==> config.mk <==
export PLATFORM = ihp-sg13g2
export DESIGN_NAME = riscv_id_pipe
export DESIGN_NICKNAME = d
export VERILOG_FILES = /design/src/rtl/riscv_id_pipe.sv
export SDC_FILE = /design/constraint.sdc
export NUM_CORES = 2
export LEC_CHECK = 0
export ABC_AREA = 1
export BUFFER_PORTS_ARGS = -buffer_cell sg13g2_buf_2
export CORE_MARGIN = 20
export CORE_UTILIZATION = 60
export CTS_CLUSTER_SIZE = 4
export DETAILED_ROUTE_END_ITERATION = 8
export PLACE_DENSITY = 0.78
export SLEW_MARGIN = 0
export SYNTH_ARGS = -nofsm -noshare
export SYNTH_HDL_FRONTEND = slang
export SYNTH_SLANG_ARGS = --single-unit
export TNS_END_PERCENT = 20
==> constraint.sdc <==
create_clock -name clk -period 2.47 [get_ports clk]
set_input_delay 0.247 -clock clk [delete_from_list [all_inputs] [get_ports clk]]
set_output_delay 0.247 -clock clk [all_outputs]
set_load 0.1 [all_outputs]
==> src/rtl/riscv_id_pipe.sv <==
// RV32I decode/issue stage.
// Consumes instructions from fetch (if_id_*), reads a local 32x32 register
// file with writeback bypass, tracks in-flight destinations in a busy-bit
// scoreboard, and holds one decoded ALU/memory operation in an issue
// register handed to EX with a rdy/ack handshake (id_ex_*).
// Ports: clk, rstn (async active-low); if_id_rdy/instr/pc in, if_id_ack out
// (combinational); id_ex_rdy/funct/op1/op2/mem_funct/mem_data/wb_rsd out,
// id_ex_ack in; wb_rf_write/rsd/data in; id_illegal sticky out.

`ifndef RISCV_ID_PIPE_DEFS
`define RISCV_ID_PIPE_DEFS
`define EX_FUNCT_W  4
`define EX_ADD      4'd0
`define EX_SLL      4'd1
`define EX_SLT      4'd2
`define EX_SLTU     4'd3
`define EX_XOR      4'd4
`define EX_SRL      4'd5
`define EX_OR       4'd6
`define EX_AND      4'd7
`define EX_SUB      4'd8
`define EX_SRA      4'd9
`define MEM_FUNCT_W 4
`define MEM_NOP     4'd0
`define MEM_LB      4'd1
`define MEM_LH      4'd2
`define MEM_LW      4'd3
`define MEM_LBU     4'd4
`define MEM_LHU     4'd5
`define MEM_SB      4'd6
`define MEM_SH      4'd7
`define MEM_SW      4'd8
`endif

module riscv_id_pipe (
  input  logic                    clk,
  input  logic                    rstn,
  input  logic                    if_id_rdy,
  input  logic [31:0]             if_id_instr,
  input  logic [31:0]             if_id_pc,
  output logic                    if_id_ack,
  output logic                    id_ex_rdy,
  input  logic                    id_ex_ack,
  output logic [`EX_FUNCT_W-1:0]  id_ex_funct,
  output logic [31:0]             id_ex_op1,
  output logic [31:0]             id_ex_op2,
  output logic [`MEM_FUNCT_W-1:0] id_ex_mem_funct,
  output logic [31:0]             id_ex_mem_data,
  output logic [4:0]              id_ex_wb_rsd,
  input  logic                    wb_rf_write,
  input  logic [4:0]              wb_rf_rsd,
  input  logic [31:0]             wb_rf_data,
  output logic                    id_illegal
);

  localparam int unsigned XLEN  = 32;
  localparam int unsigned NREGS = 32;

  localparam logic [6:0] OPC_OP    = 7'b0110011;
  localparam logic [6:0] OPC_OPIMM = 7'b0010011;
  localparam logic [6:0] OPC_LOAD  = 7'b0000011;
  localparam logic [6:0] OPC_STORE = 7'b0100011;
  localparam logic [6:0] OPC_LUI   = 7'b0110111;
  localparam logic [6:0] OPC_AUIPC = 7'b0010111;

  // Instruction fields
  logic [6:0]      opcode, funct7;
  logic [2:0]      funct3;
  logic [4:0]      rd, rs1, rs2;
  logic [XLEN-1:0] imm_i, imm_s, imm_u;

  assign opcode = if_id_instr[6:0];
  assign rd     = if_id_instr[11:7];
  assign funct3 = if_id_instr[14:12];
  assign rs1    = if_id_instr[19:15];
  assign rs2    = if_id_instr[24:20];
  assign funct7 = if_id_instr[31:25];
  assign imm_i  = {{20{if_id_instr[31]}}, if_id_instr[31:20]};
  assign imm_s  = {{20{if_id_instr[31]}}, if_id_instr[31:25], if_id_instr[11:7]};
  assign imm_u  = {if_id_instr[31:12], 12'b0};

  // Register file (not reset) with same-cycle writeback bypass
  logic [XLEN-1:0] rf_q [NREGS];
  logic [XLEN-1:0] rs1_val, rs2_val;
  logic            rs1_wr, rs2_wr;

  assign rs1_wr  = wb_rf_write && (wb_rf_rsd == rs1);
  assign rs2_wr  = wb_rf_write && (wb_rf_rsd == rs2);
  assign rs1_val = (rs1 == 5'd0) ? '0 : (rs1_wr ? wb_rf_data : rf_q[rs1]);
  assign rs2_val = (rs2 == 5'd0) ? '0 : (rs2_wr ? wb_rf_data : rf_q[rs2]);

  always_ff @(posedge clk) begin
    if (wb_rf_write && (wb_rf_rsd != 5'd0)) rf_q[wb_rf_rsd] <= wb_rf_data;
  end

  // funct3 -> ALU function; alt selects SUB/SRA
  function automatic logic [`EX_FUNCT_W-1:0] alu_funct(input logic [2:0] f3, input logic alt);
    case (f3)
      3'b000:  alu_funct = alt ? `EX_SUB : `EX_ADD;
      3'b001:  alu_funct = `EX_SLL;
      3'b010:  alu_funct = `EX_SLT;
      3'b011:  alu_funct = `EX_SLTU;
      3'b100:  alu_funct = `EX_XOR;
      3'b101:  alu_funct = alt ? `EX_SRA : `EX_SRL;
      3'b110:  alu_funct = `EX_OR;
      default: alu_funct = `EX_AND;
    endcase
  endfunction

  // Decode
  logic                    dec_legal, rs1_used, rs2_used;
  logic [4:0]              dec_rd;
  logic [`EX_FUNCT_W-1:0]  dec_funct;
  logic [`MEM_FUNCT_W-1:0] dec_mem_funct;
  logic [XLEN-1:0]         dec_op1, dec_op2, dec_mem_data;

  always_comb begin
    dec_legal     = 1'b0;
    rs1_used      = 1'b0;
    rs2_used      = 1'b0;
    dec_rd        = 5'd0;
    dec_funct     = `EX_ADD;
    dec_mem_funct = `MEM_NOP;
    dec_op1       = '0;
    dec_op2       = '0;
    dec_mem_data  = '0;
    case (opcode)
      OPC_OP: begin
        rs1_used  = 1'b1;
        rs2_used  = 1'b1;
        dec_rd    = rd;
        dec_op1   = rs1_val;
        dec_op2   = rs2_val;
        dec_funct = alu_funct(funct3, funct7[5]);
        dec_legal = (funct7 == 7'b0000000) ||
                    ((funct7 == 7'b0100000) && ((funct3 == 3'b000) || (funct3 == 3'b101)));
      end
      OPC_OPIMM: begin
        rs1_used  = 1'b1;
        dec_rd    = rd;
        dec_op1   = rs1_val;
        dec_funct = alu_funct(funct3, (funct3 == 3'b101) && funct7[5]);
        if (funct3 == 3'b001 || funct3 == 3'b101) begin
          dec_op2   = {27'b0, if_id_instr[24:20]};
          dec_legal = (funct7 == 7'b0000000) || ((funct3 == 3'b101) && (funct7 == 7'b0100000));
        end else begin
          dec_op2   = imm_i;
          dec_legal = 1'b1;
        end
      end
      OPC_LOAD: begin
        rs1_used  = 1'b1;
        dec_rd    = rd;
        dec_op1   = rs1_val;
        dec_op2   = imm_i;
        dec_legal = 1'b1;
        case (funct3)
          3'b000:  dec_mem_funct = `MEM_LB;
          3'b001:  dec_mem_funct = `MEM_LH;
          3'b010:  dec_mem_funct = `MEM_LW;
          3'b100:  dec_mem_funct = `MEM_LBU;
          3'b101:  dec_mem_funct = `MEM_LHU;
          default: dec_legal     = 1'b0;
        endcase
      end
      OPC_STORE: begin
        rs1_used     = 1'b1;
        rs2_used     = 1'b1;
        dec_op1      = rs1_val;
        dec_op2      = imm_s;
        dec_mem_data = rs2_val;
        dec_legal    = 1'b1;
        case (funct3)
          3'b000:  dec_mem_funct = `MEM_SB;
          3'b001:  dec_mem_funct = `MEM_SH;
          3'b010:  dec_mem_funct = `MEM_SW;
          default: dec_legal     = 1'b0;
        endcase
      end
      OPC_LUI: begin
        dec_rd    = rd;
        dec_op2   = imm_u;
        dec_legal = 1'b1;
      end
      OPC_AUIPC: begin
        dec_rd    = rd;
        dec_op1   = if_id_pc;
        dec_op2   = imm_u;
        dec_legal = 1'b1;
      end
      default: dec_legal = 1'b0;
    endcase
  end

  // Hazard and handshake; illegal instructions are dropped regardless of hazards
  logic [NREGS-1:0] busy_q, busy_d;
  logic             hazard, slot_free, load_en;

  assign hazard    = (rs1_used && busy_q[rs1] && !rs1_wr) ||
                     (rs2_used && busy_q[rs2] && !rs2_wr) ||
                     ((dec_rd != 5'd0) && busy_q[dec_rd]);
  assign slot_free = !id_ex_rdy || id_ex_ack;
  assign if_id_ack = if_id_rdy && slot_free && (!dec_legal || !hazard);
  assign load_en   = if_id_ack && dec_legal;

  // Next-state: scoreboard (set beats clear), issue register, sticky illegal
  logic                    rdy_d, illegal_d;
  logic [`EX_FUNCT_W-1:0]  funct_d;
  logic [`MEM_FUNCT_W-1:0] mem_funct_d;
  logic [XLEN-1:0]         op1_d, op2_d, mem_data_d;
  logic [4:0]              wb_rsd_d;

  always_comb begin
    busy_d      = busy_q;
    rdy_d       = id_ex_rdy;
    funct_d     = id_ex_funct;
    op1_d       = id_ex_op1;
    op2_d       = id_ex_op2;
    mem_funct_d = id_ex_mem_funct;
    mem_data_d  = id_ex_mem_data;
    wb_rsd_d    = id_ex_wb_rsd;
    illegal_d   = id_illegal || (if_id_ack && !dec_legal);
    if (wb_rf_write) busy_d[wb_rf_rsd] = 1'b0;
    if (load_en) begin
      if (dec_rd != 5'd0) busy_d[dec_rd] = 1'b1;
      rdy_d       = 1'b1;
      funct_d     = dec_funct;
      op1_d       = dec_op1;
      op2_d       = dec_op2;
      mem_funct_d = dec_mem_funct;
      mem_data_d  = dec_mem_data;
      wb_rsd_d    = dec_rd;
    end else if (id_ex_ack) begin
      rdy_d = 1'b0;
    end
    busy_d[0] = 1'b0;
  end

  always_ff @(posedge clk or negedge rstn) begin
    if (!rstn) begin
      busy_q          <= '0;
      id_ex_rdy       <= 1'b0;
      id_ex_funct     <= `EX_ADD;
      id_ex_op1       <= '0;
      id_ex_op2       <= '0;
      id_ex_mem_funct <= `MEM_NOP;
      id_ex_mem_data  <= '0;
      id_ex_wb_rsd    <= 5'd0;
      id_illegal      <= 1'b0;
    end else begin
      busy_q          <= busy_d;
      id_ex_rdy       <= rdy_d;
      id_ex_funct     <= funct_d;
      id_ex_op1       <= op1_d;
      id_ex_op2       <= op2_d;
      id_ex_mem_funct <= mem_funct_d;
      id_ex_mem_data  <= mem_data_d;
      id_ex_wb_rsd    <= wb_rsd_d;
      id_illegal      <= illegal_d;
    end
  end

endmodule
Yosys cells after proc, flatten, opt, wreduce, memory -nomap -nowiden
Memories as Yosys holds them, arrays and structs flattened. Cells that the tools add are included.

Muxes and demuxes: 42. Shifts and indexed selects: 0. Order comparisons: 6. Div/mod/pow operators: 0. Equality and inequality tests: 15. $mul: 0. Bitwise logic cells: 3. Reductions and logical operators: 44. Add/subtract/negate cells: 0.

Operators with widths (number): two-way mux 32 bit (9); case mux 32 bit (5 select lines) (1); case mux 32 bit (2 select lines) (1); case mux 4 bit (7 select lines) (2); bitwise AND 32 bit (1); inverter 32 bit (1); OR 32 bit (1); equality test 7 x 6 -> 1 bit, second input constant (4); less-than comparator 5 x 6 -> 1 bit, second input constant (4); logical AND 1 bit (17); two-way mux 4 bit (4); case mux 4 bit (2 select lines) (2); binary-select mux 1 bit (select 5 bit) (3); case mux 3 bit (5 select lines) (1); equality test 7 x 5 -> 1 bit, second input constant (2); two-way mux 1 bit (14); case mux 4 bit (3 select lines) (1); demux 1 bit (select 5 bit) (2); equality test 5 bit (2); greater-or-equal comparator 5 x 1 -> 1 bit, second input constant (2); zero test 5 bit (2); nonzero test 5 bit (2); OR reduction 5 bit (2); equality test 3 bit, second input constant (3); other kinds (13) (27).

Bits in latches: 0. Register bits after elaboration: 142. ROM bits: 0. Logic and storage cells: 120. Memory bits (writable): 1024. Memories: 1.

Memories: rf_q (words 32, width 32, read ports 2, clocked after Yosys merged registers in 0, wr ports 1, RTL line 83) `logic [XLEN-1:0] rf_q [NREGS];`.

Longest topological paths before layout
Depth after elaboration: 12. Gate-level depth with buffers: 23. Depth with buffers taken out: 16.

Least setup slack after synthesis
No wires, ideal clock.

Kind: input -> output. Start: input if_id_instr[3]. End: output if_id_ack. Stages on the path: 20. Data required time: 2.223 ns. Slack: 0.303 ns. Arrival time: 1.920 ns. Cell sequence: inv_2 -> nand3_1 -> nor2b_2 -> buf_8 -> o21ai_1 -> nand2_2 -> buf_8 -> nand3_1 -> buf_2 -> buf_8 -> nor2_2 -> nand2_1 -> nor2b_1 -> nand2_1 -> nor2_2 -> buf_8 -> buf_8 -> buf_4 -> nand2_1 -> o21ai_1.

Word-level cells in the longest chain between the ends: 10. Elaborated cells on any way between the ends: 28. Classes of those cells: eq/ne: 6; mux: 6; reduce/logical: 16.

RTL lines: start: declaration (RTL line 39) `input logic [31:0] if_id_instr,`; equality test 7 x 2 -> 1 bit, or another cell as far along (RTL line 127) `case (opcode)`; OR reduction 5 bit (no source line), or another cell as far along; two-way mux 5 bit / two-way mux 1 bit (equally long branches) (RTL line 127); binary-select mux 1 bit (select 5 bit), or another cell as far along (RTL line 201) `((dec_rd != 5'd0) && busy_q[dec_rd]);`; two-way mux 1 bit (implied by the code), or another cell as far along (RTL line 201); logical AND 1 bit / logical OR 1 bit (equally long branches) (RTL line 201, 199); logical OR 1 bit (RTL line 200) `(rs2_used && busy_q[rs2] && !rs2_wr) ||`; zero test 1 bit (RTL line 203) `assign if_id_ack = if_id_rdy && slot_free && (!dec_legal || !hazard);`; logical OR 1 bit * (RTL line 203); logical AND 1 bit * (RTL line 203); end: declaration (RTL line 41) `output logic if_id_ack,`.

Every way passes the cells marked *; elsewhere a longest branch is shown, timed or not. The select of a mux whose other input is x is not followed.

Final worst setup path
Start: input if_id_instr[23]. End: output if_id_ack.

Word-level cells in the longest chain between the ends: 9. Elaborated cells on any way between the ends: 12. Classes of those cells: eq/ne: 1; mux: 2; reduce/logical: 9.

RTL lines: binary-select mux 1 bit (select 5 bit) / equality test 5 bit (equally long branches) (RTL line 200, 88); two-way mux 1 bit (implied by the code) / logical AND 1 bit (equally long branches) (RTL line 200, 88); logical AND 1 bit / zero test 1 bit (equally long branches) (RTL line 200); logical AND 1 bit * (RTL line 200); logical OR 1 bit * (RTL line 199) `assign hazard = (rs1_used && busy_q[rs1] && !rs1_wr) ||`; logical OR 1 bit * (RTL line 200); zero test 1 bit * (RTL line 203); logical OR 1 bit * (RTL line 203); logical AND 1 bit * (RTL line 203).

Marked as above.

==> results.yml <==
setup_path:
  rr_worst_depth: 17
  critPathRequiredTime_ns: 2.22
  cp-start-kind: "input port"
  crit_type: "input port to output port"
  worstSetupEndpointType: "output port"
  r2r-start: "busy_q[20]"
  endpoint: "if_id_ack"
  reg2reg_setup_slack_ns: 0.62
  crit_start: "if_id_instr[23]"
  r2r-end: "id_ex_mem_data[9]"
  cp.arrival_ns: 2.10
  worstPathMaxFanout: 8
routing:
  wl_metal4_um: 60700
  drc: 0
  ant_nets: 0
  drt-metal2-wl_um: 156000
  wl_per_cell_um: 36.4
  via_per_inst: 6.95
  first_pass_iters: 6
  wl_metal3_um: 176000
  drtIter0Drc: 8562
  wirelength_um: 398000
  num_vias: 76100
run:
  drv_cap: 0
final_layout:
  layout-drive-gt1-share_pct: 10.7
  area_growth_pct: 27.1
  antennaDiodeCount: 0
  finalNonFillerCells: 10900
  fin_util_pct: 77.1
  design_area_um2: 152000
  nets: 11000
synth:
  synth_area_leaders: "dfrbpq_1 46%, nand2_1 12%, o21ai_1 12%"
  yosysWarnings: 2
  synth_area_um2: 120000
  synth_cells: 8702
  seq_area_frac_synth_pct: 46.4
  syn_area_per_cell_um2: 13.8
  synth_top_area_share_pct: 46.4
  synth.largest_area_cell: "dfrbpq_1"
  ys_ff_latch: 1134
  synth_cell_types: 34
timing:
  relSlewSlack_pct: 76.8
  rsz0062_at_grt: "no"
  slew_viol_final: 0
  worst_pin_slew_ns: 0.582
  finalSetupViolCount: 0
  layout_setup_ws_ns: 0.122
  hold_viol: 0
  drv_fanout: 1
  max_clock_freq_ghz: 0.426
  fin_setup_tns_ns: 0
  skew_ns: 0.0154
  fin_crit_ns: 2.35
  finalCritPeriodShare_pct: 95.1
global_routing:
  grt_pass1_vias: 68500
  grt_usage_pct: 20.9
  grt_antenna_before_repair: 2
  grt_max_degree: 17
  grt-ovfl-total: 0
  grt_pass1_wl_um: 565000
placement:
  io_buffers: 217
  placed_cells: 10500
  dp_worst_setup_slack_ns: -0.166
  place_area_um2: 134000
  place_congestion: 0.606
  post-dp-hpwl_um: 297000
clocking:
  clock-sinks: 1134
  cts_setup_buffers: 0
  worstSkewPairLatency_ns: 0.44
  clock-root-buffer: "buf_16"
  clkTransAtPathRegs_ns: 0.02
  cts_tree: "done"
  htree_levels: 6
  cts_buffers: 365
  cts_buffer_depth: 4
power_and_ir_drop:
  p_leak_nw: 4060
  power_density_nw_per_um2: 453
  p_seq_share_pct: 44.3
  clockPowerShare_pct: 46.6
  p_int_mw: 54.6
  p_comb_share_pct: 9.1
  ir_drop_mv: 18.8
  p_sw_share_pct: 20.8
  p_switching_mw: 14.3
outcome:
  failed_checks: "fanout limit"
  status: "complete, but fails checks"
floorplan:
  dieArea_um2: 237000
  ioPinCount: 218
  core_um2: 197000
  tap_cells: 0
  start_util_pct: 60.6
  die_w_um: 487
  die_h_um: 487
  rows: 117
hold_path:
  hold_path_class: "input port to flop"
[state kept, by name, indices dropped and copies added (netlist names)]
| name | count |
|---|---|
| id_ex_op1 | 32 |
| id_ex_op2 | 32 |
| rf_q | 992 |
| id_ex_funct | 4 |
| id_ex_rdy | 1 |
| busy_q | 31 |
| id_ex_mem_funct | 4 |
| id_ex_mem_data | 32 |
| id_ex_wb_rsd | 5 |
| id_illegal | 1 |
[worst min-delay path by stage]
stage	startpoint	to	cells past startpoint
detailed placement	id_illegal	id_illegal	2
finish	if_id_pc[13]	id_ex_op1[13]	5
global route	if_id_pc[13]	id_ex_op1[13]	5
floorplan	rf_q[10][18]	rf_q[10][18]	2
CTS	if_id_pc[8]	id_ex_op1[8]	5
global placement	id_illegal	id_illegal	2
[cell families (layout without fill, tap and decap cells)]
logic type | Yosys count | count (layout) | share of synthesized area (%)
and+or+nand+nor | 3658 | 3658 | 24.9
AOI/OAI and AO/OA | 2535 | 2535 | 19.5
buffers and inverters | 1364 | 2618 | 9.00
DFF | 1134 | 1134 | 46.4
xor gates and xnor gates | 6 | 6 | 0.0728
muxes | 4 | 4 | 0.0606
other | 1 | 992 | 0.00606
[power groups by stage]
stage          logic (mW)  clock network (mW)  registers, mW
2_1_floorplan        3.92                   0           30.0
6_report             6.26                32.1           30.5
3_5_place_dp         5.81                   0           30.5
5_1_grt              6.77                32.6           30.7
4_1_cts              5.97                31.7           30.4
3_3_place_gp         5.57                   0           30.4
[cells in the mapped netlist, drive strengths merged]
cell and count:
nand2 2159, o21ai 1562, dfrbpq 1134, buf 847, a21oi 825, nand3 615
inv 517, nor2 293, nand2b 224, nand4 169, a22oi 114, nor3 77
nor2b 49, and3 40, a21o 21, nand3b 17, a221oi 13, and2 9
nor4 5, mux2 4, xnor2 3, xor2 3, or2 1, tiehi 1
[cells in the final DEF, fill, tap and decap left out, types with 114 or more instances in the layout]
master and n:
buf_16 404, nand2_1 2014, nand3_1 615, nand2b_1 224, a21oi_1 825, a22oi_1 114
inv_1 508, buf_1 1099, nand4_1 169, dfrbpq_1 1134, o21ai_1 1562, nand2_2 145
tiehi 992, buf_2 426, nor2_1 280
[area by class of cell]
type / count / area [µm²]
inverters: 517 / 2830
flip-flops and latches: 1134 / 55600
multi-input cells: 6203 / 53400
repair buffers: 1699 / 15000
tie cells: 992 / 7200
clock buffers: 401 / 18200
clock inverters: 1 / 7.26
fillers: 8178 / 45300
[layer usage]
metal / share of wire, % / track usage (%) / vias up
Metal1: - / - / 33500
Metal2: 39 / 46.6 / 35000
Metal3: 44 / 33.8 / 7097
Metal4: 15 / 4.42 / 504
Metal5: 1.4 / 0.486 / -
[what timing repair did]
| item | CTS | global route |
|---|---|---|
| hold buffers | 5 | 0 |
| gates resized for setup | 1 | 0 |
| endpoints found under the setup margin | 1 | 0 |
| endpoints found under the hold margin | 5 | 0 |
[stage by stage]
step / hold WS [ns] / total power [mW]
finish: 0.102 / 68.9
floorplan: 0.268 / 33.9
global route: 0.0222 / 70.1
global placement: 0.273 / 36.0
CTS: 0.000560 / 68.1
detailed placement: 0.275 / 36.3
[worst max-delay path: stages]
cell      delay [ns]
buf_2           0.19
inv_1           0.28
nand2_1         0.11
a221oi_1        0.14
nand2_1         0.15
inv_1           0.16
nor2_1          0.06
nand2_1         0.04
nor2_1          0.03
nor2b_1         0.06
nand2_1         0.09
nor2_2          0.11
buf_1           0.11
nand2_1         0.05
o21ai_1         0.11
buf_16          0.15
Power figures use the tool's default switching activity.
